==> src/rtl/sync_fifo_pkg.sv <==
// Shared types and helpers for param_sync_fifo: the pointer width and the status flag bundle.
package sync_fifo_pkg;

    // One extra bit beyond the index width is used to tell full from empty.
    function automatic int ptr_w(input int depth);
        return $clog2(depth) + 1;
    endfunction

    typedef struct packed {
        logic full;
        logic almost_full;
        logic empty;
        logic almost_empty;
    } fifo_status_t;

endpackage

==> src/rtl/fifo_ptr_ctr.sv <==
// Wrapping FIFO pointer. The next value is exposed combinationally so that the
// parent can register its flags from it without an extra cycle of lag.
module fifo_ptr_ctr #(
    parameter int PW = 3
) (
    input  logic          clk,
    input  logic          reset,
    input  logic          i_inc,
    output logic [PW-1:0] o_ptr,
    output logic [PW-1:0] o_ptr_nxt
);

    logic [PW-1:0] r_ptr;

    // Depth is a power of two, so binary rollover of the low bits is the wrap.
    assign o_ptr_nxt = r_ptr + PW'(i_inc);
    assign o_ptr     = r_ptr;

    always_ff @(posedge clk) begin
        if (reset) r_ptr <= '0;
        else       r_ptr <= o_ptr_nxt;
    end

endmodule

==> src/rtl/param_sync_fifo.sv <==
// Single-clock first-word-fall-through FIFO with registered status flags and count.
// Define PARAM_SYNC_FIFO_ERR_FLAGS_EN to enable sticky overflow/underflow flags.
module param_sync_fifo
    import sync_fifo_pkg::*;
#(
    parameter int W  = 8,
    parameter int D  = 4,
    parameter int AF = D - 1,
    parameter int AE = 1
) (
    input  logic                 clk,
    input  logic                 reset,
    input  logic [W-1:0]         wr_data,
    input  logic                 wr_en,
    output logic                 wr_full,
    output logic                 wr_almost_full,
    output logic [W-1:0]         rd_data,
    input  logic                 rd_en,
    output logic                 rd_empty,
    output logic                 rd_almost_empty,
    output logic [ptr_w(D)-1:0]  count,
    output logic                 overflow,
    output logic                 underflow
);

    localparam int PW = ptr_w(D);
    localparam int AW = PW - 1;

    fifo_status_t  r_status;
    logic [PW-1:0] r_count;
    logic [W-1:0]  r_mem [D];

    logic          w_writing, w_reading;
    logic [PW-1:0] w_wr_ptr, w_wr_nxt, w_rd_ptr, w_rd_nxt, w_cnt_nxt;

    assign w_writing = wr_en & ~r_status.full;
    assign w_reading = rd_en & ~r_status.empty;

    fifo_ptr_ctr #(.PW(PW)) u_wr_ptr (
        .clk       (clk),
        .reset     (reset),
        .i_inc     (w_writing),
        .o_ptr     (w_wr_ptr),
        .o_ptr_nxt (w_wr_nxt)
    );

    fifo_ptr_ctr #(.PW(PW)) u_rd_ptr (
        .clk       (clk),
        .reset     (reset),
        .i_inc     (w_reading),
        .o_ptr     (w_rd_ptr),
        .o_ptr_nxt (w_rd_nxt)
    );

    assign w_cnt_nxt = w_wr_nxt - w_rd_nxt;

    always_ff @(posedge clk) begin
        if (w_writing) r_mem[w_wr_ptr[AW-1:0]] <= wr_data;
    end

    // Flags come from the next pointers, so they are valid right after the accepting edge.
    always_ff @(posedge clk) begin
        if (reset) begin
            r_status.full         <= 1'b0;
            r_status.almost_full  <= (AF == 0);
            r_status.empty        <= 1'b1;
            r_status.almost_empty <= 1'b1;
            r_count               <= '0;
        end else begin
            r_status.full         <= (w_wr_nxt[AW-1:0] == w_rd_nxt[AW-1:0]) &&
                                     (w_wr_nxt[AW] != w_rd_nxt[AW]);
            r_status.almost_full  <= (w_cnt_nxt >= PW'(AF));
            r_status.empty        <= (w_wr_nxt == w_rd_nxt);
            r_status.almost_empty <= (w_cnt_nxt <= PW'(AE));
            r_count               <= w_cnt_nxt;
        end
    end

`ifdef PARAM_SYNC_FIFO_ERR_FLAGS_EN
    logic r_overflow, r_underflow;

    always_ff @(posedge clk) begin
        if (reset) begin
            r_overflow  <= 1'b0;
            r_underflow <= 1'b0;
        end else begin
            r_overflow  <= r_overflow  | (wr_en & r_status.full);
            r_underflow <= r_underflow | (rd_en & r_status.empty);
        end
    end

    assign overflow  = r_overflow;
    assign underflow = r_underflow;
`else
    assign overflow  = 1'b0;
    assign underflow = 1'b0;
`endif

    assign wr_full         = r_status.full;
    assign wr_almost_full  = r_status.almost_full;
    assign rd_empty        = r_status.empty;
    assign rd_almost_empty = r_status.almost_empty;
    assign count           = r_count;
    assign rd_data         = r_mem[w_rd_ptr[AW-1:0]];

endmodule
==> config.mk <==
export PLATFORM = ihp-sg13g2
export DESIGN_NAME = param_sync_fifo
export DESIGN_NICKNAME = d
export VERILOG_FILES = /design/src/rtl/sync_fifo_pkg.sv /design/src/rtl/fifo_ptr_ctr.sv /design/src/rtl/param_sync_fifo.sv
export SDC_FILE = /design/constraint.sdc
export NUM_CORES = 1
export LEC_CHECK = 0
export BUFFER_PORTS_ARGS = -buffer_cell sg13g2_buf_1
export CORE_ASPECT_RATIO = 1.2
export CORE_MARGIN = 20
export CORE_UTILIZATION = 55
export CTS_CLUSTER_SIZE = 8
export DETAILED_ROUTE_END_ITERATION = 12
export PLACE_DENSITY = 0.79
export SLEW_MARGIN = 20
export SYNTH_ARGS = -nofsm -noshare
export SYNTH_HDL_FRONTEND = slang
export SYNTH_SLANG_ARGS = --single-unit
export TNS_END_PERCENT = 1
==> constraint.sdc <==
create_clock -name clk -period 1.5 [get_ports clk]
set_clock_uncertainty 0.1 [all_clocks]
set_input_delay 0.225 -clock clk [delete_from_list [all_inputs] [get_ports clk]]
set_output_delay 0.225 -clock clk [all_outputs]
set_load 0.01 [all_outputs]
### Word level (Yosys, flattened, before mapping)

Memory sizes are Yosys's and may differ from the RTL's. A register that Yosys moved wholly into a read port is not among the register bits.
Cells that the tools add are included.

| storage, ports and cells | value |
|---|---|
| register bits after elaboration | 13 |
| bits in writable memories | 32 |
| bits of input ports | 12 |
| output and inout bits | 17 |
| word-level logic and storage cells | 24 |
| memories | 1 |

| operators by class | value |
|---|---|
| add/sub/neg operators | 3 |
| magnitude comparators | 2 |
| eq/ne operators | 3 |
| mux-type cells | 3 |
| bitwise gates (word level) | 4 |
| reductions and logical operators | 1 |

Memory list:

| name | words | width | rd ports | clocked after memory_dff | wr ports | line | RTL |
|---|---|---|---|---|---|---|---|
| r_mem | 4 | 8 | 1 | 1 | 1 | param_sync_fifo.sv:31 | `logic [W-1:0] r_mem [D];` |

Operators by type and width:

| cell | number |
|---|---|
| 3-bit by 1-bit adder with 3-bit output | 2 |
| 3-bit == test | 1 |
| 3-bit by 2-bit greater-or-equal comparator with 1-bit output (second input constant) | 1 |
| 3-bit by 1-bit <= comparator with 1-bit output (second input constant) | 1 |
| 3-bit subtractor | 1 |
| 1-bit bitwise AND | 2 |
| 2-bit == test | 1 |
| 1-bit 2-to-1 mux | 2 |
| 2-bit 2-to-1 mux | 1 |
| 1-bit NOT | 2 |
| 1-bit logical AND | 1 |
| 1-bit inequality test | 1 |

### Depth between registers and ports, before layout

Gate-level depths: netlist (run 1).

| depth | value |
|---|---|
| depth after elaboration | 5 |
| mapped depth | 7 |

### Cells and area by module

Synthesis (run 1) repeated with hierarchy kept, for this count alone.

| unflattened totals | value |
|---|---|
| cell total of the unflattened synthesis | 143 |
| area, all modules | 3,695.9 µm² |

Modules (own cells, without submodules):

| module | times used | cells each | area each (µm²) | seq. area each (µm²) |
|---|---|---|---|---|
| param_sync_fifo | 1 | 119 | 3,213.3 | 1,910.6 |
| fifo_ptr_ctr | 2 | 12 | 241.3 | 147.0 |

### Least setup slack after synthesis (run 1)

Ideal clock, no wire load.

| timing | value |
|---|---|
| path kind | reg-to-reg |
| from | reg u_wr_ptr.r_ptr[0], in the netlist u_wr_ptr.o_ptr[0] |
| to | reg r_status, in the netlist rd_almost_empty |
| arrival time | 1.072 ns |
| required time | 1.276 ns |
| setup slack | 0.204 ns |
| cell stages (with the launch flop) | 8 |
| buffers on the path | 1 |
| clock period less this slack | 1.296 ns |
| cell sequence | dfrbpq_1 nand3b_1 nor2_2 buf_8 xnor2_1 xnor2_1 xor2_1 a21oi_1 |

| between the ends | value |
|---|---|
| word-level cells in the longest chain between the ends | 3 |

Ends and longest elaborated chain:

| what | line | RTL |
|---|---|---|
| start: declaration | fifo_ptr_ctr.sv:13 | `logic [PW-1:0] r_ptr;` |
| start signal: assignment | fifo_ptr_ctr.sv:21 | `else r_ptr <= o_ptr_nxt;` |
| 3-bit by 1-bit adder with 3-bit output | fifo_ptr_ctr.sv:16 | `assign o_ptr_nxt = r_ptr + PW'(i_inc);` |
| 3-bit subtractor | param_sync_fifo.sv:55 | `assign w_cnt_nxt = w_wr_nxt - w_rd_nxt;` |
| 3-bit by 1-bit <= comparator with 1-bit output | param_sync_fifo.sv:74 | `r_status.almost_empty <= (w_cnt_nxt <= PW'(AE));` |
| end: declaration | param_sync_fifo.sv:29 | `fifo_status_t r_status;` |

No other way between the ends.
A chain may end at the register's enable or synchronous reset.

==> results of run 1 <==
-- cell type report --
type | instances | area, µm² | area share (%)
Timing Repair Buffer | 35 | 269 | 6.19
Tie cell | 47 | 341 | 7.87
Sequential cell | 45 | 2210 | 50.9
Inverter | 2 | 10.9 | 0.251
Multi-Input combinational cell | 83 | 1360 | 31.4
Clock buffer | 9 | 131 | 3.01
Clock inverter | 3 | 16.3 | 0.377
-- flip-flops by register name (all words and copies together), names as in the netlist --
register         count
count                3
r_mem               32
rd_almost_empty      1
rd_empty             1
u_rd_ptr.o_ptr       3
u_wr_ptr.o_ptr       3
wr_almost_full       1
wr_full              1
-- cell usage in the layout, fill, tap and decap left out, drive strengths merged --
master	count
inv	5
tielo	2
mux2	33
nor2b	1
o21ai	2
nand3b	2
xnor2	9
a21oi	3
nand2b	3
nor3	5
nor2	8
xor2	4
mux4	8
dfrbpq	45
nand2	2
and2	2
nand3	1
tiehi	45
buf	44
-- power groups by stage --
| stage | clock, µW | combinational [µW] | sequential (µW) |
|---|---|---|---|
| finish | 476 | 546 | 2190 |
| global route | 533 | 597 | 2210 |
| CTS | 492 | 554 | 2190 |
| detailed placement | 0 | 550 | 2210 |
| global placement | 0 | 533 | 2190 |
| floorplan | 0 | 407 | 2170 |
-- path summary, 6_finish.rpt --
path / from / endpoint / depth (start not counted)
min: reset / u_wr_ptr.o_ptr[0] / 2
max: u_rd_ptr.o_ptr[0] / rd_data[3] / 3
min reg2reg: r_mem[3][4] / r_mem[3][4] / 1
max reg2reg: u_wr_ptr.o_ptr[0] / wr_almost_full / 6
-- kinds of logic after synthesis --
family	after synthesis	share of synthesized area [%]
multiplexers	41	24.7
XOR/XNOR	13	5.16
flip-flops	45	60.3
other	2	0.397
AND/OR/NAND/NOR	24	6.15
buffers and inverters	8	2.03
AO/OA/AOI/OAI	5	1.24
-- worst max-delay path, delay by kind of cell, from the launching register on --
| family | cells | cell delay (ns) |
|---|---|---|
| buf+inv | 2 | 0.31 |
| mux | 1 | 0.25 |
| flops | 1 | 0.25 |
-- metal layers --
layer   GRT usage, %  wire length, µm
Metal5             0                0
Metal4             0               81
Metal3          8.05             2200
Metal2          15.2             3230
-- repair_timing --
action                     in CTS  in global routing
setup buffers                   0                  1
setup endpoints to repair       0                  9
gates resized for setup         0                  2
-- per-stage QoR --
stage | area [µm²] | util (%) | total power [µW] | hold slack, ns
after floorplan | 3980 | - | 2580 | 0.199
after global placement | 4170 | 67.9 | 2720 | 0.208
after detailed placement | 4170 | 67.9 | 2760 | 0.211
after CTS | 4320 | 70.3 | 3240 | 0.0517
after global routing | 4340 | 70.5 | 3340 | 0.0580
final | 4340 | 70.5 | 3210 | 0.0691
==> run_results.csv, run 1 <==
group,metric,value,unit
clocking,ctsHtreeMaxLevel,3,
clocking,cts_buffer_depth,2,
power,clock_power_share,14.8,%
layout,finalNonFillerCells,224,
sta,hold_viol_final,0,
power,seq_power_share,68.1,%
sta,finalCritPeriodShare,90.9,%
detailed_routing,wl_per_cell,24.6,µm
die,pin_count,29,
power,switchingPower,584,µW
clocking,path_clk_slew,0.04,ns
synthesis,synth_area_leaders,"dfrbpq_1 60%, mux2_1 16%, mux4_1 8.3%",
die,start_util,59.5,%
clocking,numClockSinks,45,
worst_hold_path,worstHoldPathType,"primary input to flop",
clocking,tritoncts,"built",
synthesis,synth_area,0.00366,mm²
power,p_comb_share,17.0,%
detailed_routing,viasPerCell,5.33,
global_routing,grt_pass1_wl,8710,µm
layout,drive_above_1_share,8.04,%
clocking,cts_made_buffers,9,
synthesis,ys_seq_elements,45,
sta,finalSetupViolCount,0,
sta,worst_slack,0.137,ns
detailed_routing,vias,1195,
worst_setup_path,max_stage_delay,0.25,ns
place,place_hpwl,4200,µm
power,p_per_area,740,mW/mm²
layout,area_growth,18.6,%
place,post-place-cells,211,
worst_setup_path,path_class,"flop to output port",
place,io_buffers,26,
detailed_routing,wirelength,5510,µm
place,place_congestion,0.501,
die,n_tap_cell,0,
sta,tightest_slew,0.286,ns
sta,max_slew_margin,88.6,%
synthesis,ys_warn_count,1,
power,peakVddDrop,8.44,mV
synthesis,yosysMostFrequentCell,"dfrbpq_1",
worst_setup_path,startpoint_type,"flop",
synthesis,synthFlopType,"dfrbpq_1",
worst_setup_path,crit_path_cell_trace,"buf_4, mux4_1, buf_1",
detailed_routing,first_pass_iters,4,
layout,nets,235,
clocking,clock_latency,0.22,ns
synthesis,synth.distinct_cells,23,
sta,rsz0062_at_grt,"no",
outcome,outcome,"finished clean",
clocking,cts_hold_buf,0,
synthesis,yosys.area.top_type_share,60.3,%
detailed_routing,drtIter0Drc,55,
power,p_leak,0.134,µW
worst_setup_path,r2r_slack,0.16,ns
job,maxCapViolations,0,
sta,max_freq,0.733,GHz
place,pre_cts_slack,0.108,ns
synthesis,ys_seq_area_share,60.3,%
die,die_h,129,µm
detailed_routing,drc,0,
worst_setup_path,worstPathRequired,1.17,ns
synthesis,synth_area_per_cell,26.5,µm²
power,p_int,2630,µW
sta,finalSetupTns,0,ns
synthesis,synth_top_area_cell,"dfrbpq_1",
clocking,cts_root_buf,"buf_4",
die,fp.dieW,114,µm
die,std_cell_rows,22,
die,core_area,0.00615,mm²
global_routing,grt_overflow_total,0,
power,switching_share,18.2,%
sta,layout_min_cycle_time,1.36,ns
layout,diodes,0,
synthesis,synthTopCellsByCount,"45 x dfrbpq_1, 33 x mux2_1, 9 x xnor2_1",
detailed_routing,ant_nets,0,
die,dieArea,0.0148,mm²
global_routing,antenna_found_initial,0,
sta,drv_fanout,0,
global_routing,grt_max_degree,9,
sta,slew_viol_final,0,
synthesis,syn_inst,138,
global_routing,grt_pass1_vias,1333,
worst_setup_path,crit_fanout,8,
global_routing,track_usage,5.59,%
worst_setup_path,cp_slowest_cell,"dfrbpq_1",
worst_setup_path,arrival,1.04,ns
layout,fill_cells,285,
worst_setup_path,end_kind,"output port",
No activity file was read; power rests on OpenSTA's default activity.
==> run 2, diff against run 1 <==
ABC_AREA = 1   (was not set)
PLACE_DENSITY = 0.88   (was 0.79)
==> run 2 against run 1 <==
  * Synthesized cell count increased by 78%
  * Clock power increased by 1%
  * Critical path depth increased by 2
  * Sequential power decreased by 3%
  * First-iteration DRC count increased by 110%
  * Critical path type unchanged
  * Largest cell class unchanged
==> run_results.csv, run 2 <==
group,metric,value,unit
die,start_util,58.6,%
worst_setup_path,startpoint_type,"flop",
place,place_congestion,0.496,
clocking,cts_made_buffers,9,
worst_setup_path,cp_common_cell,"buf_1",
layout,drive_above_1_share,9.61,%
detailed_routing,wl_per_cell,20.0,µm
detailed_routing,viasPerCell,5.20,
power,switching_share,20.5,%
synthesis,synth_top_area_cell,"dfrbpq_1",
synthesis,yosysMostFrequentCell,"nand2_1",
global_routing,grt_overflow_total,0,
clocking,cts_root_buf,"buf_4",
clocking,tritoncts,"built",
synthesis,synth.distinct_cells,26,
layout,nets,344,
power,peakVddDrop,5.92,mV
worst_setup_path,end_kind,"output port",
worst_setup_path,cp_num_buf_inv,3,
sta,layout_min_cycle_time,1.34,ns
layout,diodes,0,
die,dieArea,0.0155,mm²
place,post_dp_cell_area,0.00443,mm²
power,seq_power_share,69.5,%
worst_setup_path,arrival,1.02,ns
worst_hold_path,hold_path_end,"r_mem[1][3]",
clocking,ctsHtreeMaxLevel,3,
worst_setup_path,crit_fanout,8,
layout,largest_register_ffs,32,
job,maxCapViolations,0,
worst_setup_path,r2r-end,"wr_almost_full",
global_routing,track_usage,6.22,%
layout,layout_commonest_cell,"nand2_1",
sta,finalSetupTns,0,ns
die,core_area,0.00668,mm²
worst_setup_path,worstPathRequired,1.17,ns
detailed_routing,drc,0,
detailed_routing,first_pass_iters,4,
detailed_routing,wirelength,6660,µm
sta,finalSetupViolCount,0,
synthesis,synth_area_per_cell,15.9,µm²
worst_hold_path,worstHoldPathType,"primary input to flop",
detailed_routing,ant_nets,0,
synthesis,ys_seq_area_share,56.4,%
power,p_per_area,665,mW/mm²
die,pin_count,29,
die,die_h,132,µm
global_routing,grt_pass1_wl,10700,µm
sta,drv_fanout,0,
clocking,clock_latency,0.22,ns
clocking,cts_buffer_depth,2,
die,std_cell_rows,23,
power,p_int,2420,µW
synthesis,synthFlopType,"dfrbpq_1",
detailed_routing,vias,1732,
sta,tightest_slew,0.201,ns
global_routing,grt_max_degree,9,
worst_setup_path,path_class,"flop to output port",
power,clock_power_share,15.9,%
worst_setup_path,r2r_slack,0.26,ns
clocking,numClockSinks,45,
place,place_hpwl,5300,µm
outcome,outcome,"finished clean",
worst_setup_path,regToRegStartpoint,"u_wr_ptr.o_ptr[0]",
power,p_leak,0.148,µW
global_routing,antenna_found_initial,0,
global_routing,grt_pass1_vias,1786,
synthesis,yosys.area.top_type_share,56.4,%
power,switchingPower,626,µW
sta,max_slew_margin,92.0,%
worst_setup_path,max_stage_delay,0.23,ns
sta,max_freq,0.744,GHz
synthesis,synth_area_leaders,"dfrbpq_1 56%, nand2_1 13%, o21ai_1 7.7%",
place,io_buffers,26,
clocking,path_clk_slew,0.05,ns
sta,hold_viol_final,0,
synthesis,ys_warn_count,1,
synthesis,syn_inst,246,
die,fp.dieW,117,µm
worst_setup_path,cp_slowest_cell,"dfrbpq_2",
worst_hold_path,holdPathStages,3,
sta,rsz0062_at_grt,"no",
die,n_tap_cell,0,
layout,area_growth,17.1,%
layout,final_cell_mix,"68 x nand2_1, 45 x tiehi, 43 x dfrbpq_1",
synthesis,ys_seq_elements,45,
synthesis,synth_area,0.00391,mm²
layout,finalInstanceArea,0.00458,mm²
worst_setup_path,crit_cells,5,
sta,slew_viol_final,0,
worst_setup_path,critPathTopFamily,"buffers and inverters",
synthesis,synthTopCellsByCount,"68 x nand2_1, 45 x dfrbpq_1, 33 x o21ai_1",
worst_setup_path,crit_path_cell_trace,"inv_2, buf_1, nand2_1, a22oi_1, buf_1",
worst_setup_path,r2r_cells,9,
detailed_routing,drtIter0Drc,117,
clocking,cts_setup_buffers,0,
power,p_comb_share,14.6,%
sta,finalCritPeriodShare,89.6,%
worst_hold_path,hp-start,"wr_data[3]",
## run 2: cell count changes after synthesis, sizes merged, moves of 3 or more
cell and delta:
a21oi +17, a22oi +8, buf +7, inv +19, mux2 -33, mux4 -8, nand2 +76, nand2b -3
nand3 +6, nor3 -4, o21ai +31, xnor2 -6, xor2 -3
## run 2: logic make-up (layout without fill, tap and decap cells)
group | count (synthesis) | in the layout | synth area share, %
AO/OA/AOI/OAI | 62 | 62 | 15.1
XOR/XNOR | 4 | 4 | 1.49
buffers and inverters | 34 | 76 | 6.50
flip-flops | 45 | 45 | 56.4
other | 2 | 47 | 0.371
AND/OR/NAND/NOR | 99 | 99 | 20.1
## run 2: stage by stage
step / power, µW / util [%] / setup slack (ns) / hold WS [ns] / instances
2_1_floorplan: 2430 / - / 0.440 / 0.168 / 291
3_3_place_gp: 2540 / 66.3 / 0.260 / 0.178 / 321
3_5_place_dp: 2580 / 66.3 / 0.204 / 0.182 / 321
4_1_cts: 3070 / 68.5 / 0.0790 / 0.116 / 333
5_1_grt: 3190 / 68.6 / 0.0633 / 0.114 / 333
6_report: 3040 / 68.6 / 0.156 / 0.124 / 333
## run 2: repair_timing
item	in CTS	in global routing
gates resized for setup	0	3
endpoints found under the setup margin	0	5
hold buffers	0	0
## run 2: power groups by stage
stage	clock network [µW]	registers [µW]	logic, µW
global placement	0	2120	419
global route	546	2130	510
detailed placement	0	2140	444
floorplan	0	2110	314
CTS	501	2120	448
finish	483	2120	444
## run 2: cell type report
type                    instances  area (µm²)
multi-input cells             165        1440
flip-flops and latches         45        2210
inverters                      21         125
clock inverters                 3        16.3
repair buffers                 43         321
fillers                       350        2100
tie cells                      47         341
clock buffers                   9         131
## run 2: worst max-delay path by stage
stage | from | to | slack (ns)
finish | u_rd_ptr.o_ptr[0] | rd_data[6] | 0.16
global route | u_rd_ptr.o_ptr[1] | rd_data[7] | 0.06
CTS | u_rd_ptr.o_ptr[1] | rd_data[1] | 0.08
detailed placement | wr_en | count[2] | 0.20
global placement | wr_en | wr_almost_full | 0.26
floorplan | rd_en | wr_almost_full | 0.44
## run 2: tightest hold or removal path: stages
cell	delay, ns
buf_1	0.05
inv_1	0.07
o21ai_1	0.07
## run 2: per-layer routing
metal | wire (µm) | track usage, % | share of wire (%) | vias up
Metal1 | - | - | - | 957
Metal2 | 3930 | 16.9 | 59 | 750
Metal3 | 2570 | 8.93 | 39 | 25
Metal4 | 158 | 0.123 | 2.4 | 0
Metal5 | 0 | 0 | 0 | -
==> run 3, diff against run 2 <==
CORE_UTILIZATION = 57   (was 55)
PLACE_DENSITY = 0.9   (was 0.88)
==> run 3 against run 2 <==
  * Core utilization increased by 1.0 points
  * Final cell count decreased by 0.30%
  * Sequential cell count unchanged
  * Critical endpoint is now rd_data[4]
  * Global-route usage increased by 0.20 points
  * Combinational power about the same
  * Sequential share of layout area increased by 0.11 points
  * Sequential power about the same
  * First-iteration DRC count increased by 14%
  * Design area decreased by 0.40%
  * Via count decreased by 0.69%
==> run_results.csv, run 3 (synthesized netlist as in run 2, its figures left out) <==
group,metric,value,unit
clocking,cts_setup_buffers,0,
layout,finalNonFillerCells,332,
detailed_routing,vias,1720,
layout,layout_commonest_cell,"nand2_1",
die,start_util,59.7,%
detailed_routing,wirelength,6600,µm
clocking,cts_made_buffers,9,
detailed_routing,drc,0,
layout,area_growth,16.7,%
clocking,post_cts_resize_count,0,
worst_setup_path,arrival,1.03,ns
sta,drv_fanout,0,
global_routing,grt_pass1_wl,10900,µm
worst_setup_path,startpoint_type,"flop",
place,post-place-cells,320,
sta,rsz0062_at_grt,"no",
global_routing,grt_overflow_total,0,
worst_setup_path,path_class,"flop to output port",
global_routing,grt_pass1_vias,1828,
clocking,numClockSinks,45,
global_routing,grtUsagemetal2,17.9,%
sta,finalCritPeriodShare,90.2,%
clocking,ctsHtreeMaxLevel,3,
power,seq_power_share,69.6,%
die,pin_count,29,
global_routing,metal4_usage,0.0942,%
sta,layout_min_cycle_time,1.35,ns
die,dieArea,0.0151,mm²
job,maxCapViolations,0,
power,switchingPower,623,µW
sta,tightest_slew,0.201,ns
worst_setup_path,end_kind,"output port",
sta,fin_hold_ws,0.128,ns
power,clock_power_share,15.7,%
clocking,cts_buffer_depth,2,
sta,finalSetupTns,0,ns
layout,finalInstanceArea,0.00456,mm²
layout,diodes,0,
layout,final_cell_mix,"68 x nand2_1, 45 x dfrbpq_1, 45 x tiehi",
detailed_routing,ant_nets,0,
worst_setup_path,worstPathRequired,1.17,ns
place,post_dp_cell_area,0.00441,mm²
outcome,outcome,"finished clean",
clocking,path_clk_slew,0.04,ns
worst_hold_path,worstHoldPathType,"primary input to flop",
power,p_comb_share,14.6,%
layout,nets,343,
clocking,tritoncts,"built",
sta,max_freq,0.739,GHz
global_routing,track_usage,6.41,%
detailed_routing,first_pass_iters,4,
detailed_routing,viasPerCell,5.18,
global_routing,use_metal3,8.88,%
clocking,clock_latency,0.22,ns
power,switching_share,20.5,%
worst_setup_path,crit_fanout,8,
place,place_hpwl,5180,µm
die,fp.dieW,116,µm
clocking,cts_root_buf,"buf_4",
detailed_routing,drtIter0Drc,133,
detailed_routing,wl_per_cell,19.9,µm
global_routing,busiest_layer,"Metal2",
die,die_h,131,µm
clocking,cts_hold_buf,0,
place,io_buffers,26,
die,n_tap_cell,0,
sta,hold_viol_final,0,
sta,max_slew_margin,92.0,%
global_routing,grt_max_degree,9,
power,p_int,2420,µW
power,p_per_area,666,mW/mm²
die,std_cell_rows,23,
die,core_area,0.00655,mm²
global_routing,antenna_found_initial,0,
power,peakVddDrop,7.58,mV
power,p_leak,0.146,µW
place,place_congestion,0.486,
sta,finalSetupViolCount,0,
layout,largest_register_ffs,32,
layout,drive_above_1_share,8.73,%
sta,slew_viol_final,0,
==> run 3: cell types whose count changed in the layout (fill, tap and decap cells not counted), sizes merged <==
cell  previous run  this run
buf             52        51
==> run 3: power groups by stage <==
stage	registers (µW)	clock network [µW]	logic [µW]
floorplan	2110	0	314
global placement	2120	0	419
detailed placement	2130	0	442
CTS	2120	496	446
global route	2130	540	508
finish	2120	478	445
==> run 3: final timing paths <==
kind                                         from     endpoint  slack, ns  cells after the start
worst max-delay path            u_rd_ptr.o_ptr[0]   rd_data[4]       0.15                      5
worst max register to register  u_wr_ptr.o_ptr[0]     count[2]       0.25                      9
worst min-delay path                   wr_data[5]  r_mem[0][5]       0.13                      3
worst min register to register        r_mem[0][5]  r_mem[0][5]       0.19                      2
==> run 3: through the flow <==
stage	util [%]	power, µW	setup WS, ns
final	69.6	3040	0.147
after global routing	69.6	3180	0.0717
after CTS	69.6	3060	0.144
after detailed placement	67.4	2580	0.181
after global placement	67.4	2540	0.248
after floorplan	-	2430	0.440
==> run 3: cell type report <==
type / count / area, µm²
Clock buffer: 9 / 131
Clock inverter: 3 / 16.3
Fill cell: 329 / 1990
Inverter: 21 / 125
Multi-Input combinational cell: 165 / 1440
Sequential cell: 45 / 2200
Tie cell: 47 / 341
Timing Repair Buffer: 42 / 307
==> run 3: worst max-delay path, cell delays in order, from the launching register on <==
cell      delay [ns]
dfrbpq_1        0.24
inv_2           0.06
buf_1           0.18
nand2_1         0.10
a22oi_1         0.11
buf_1           0.12
==> run 3: per-layer routing <==
metal | routed length (µm) | share of wire [%]
Metal4 | 198 | 3.0
Metal5 | 0 | 0
Metal3 | 2540 | 38
Metal2 | 3870 | 59
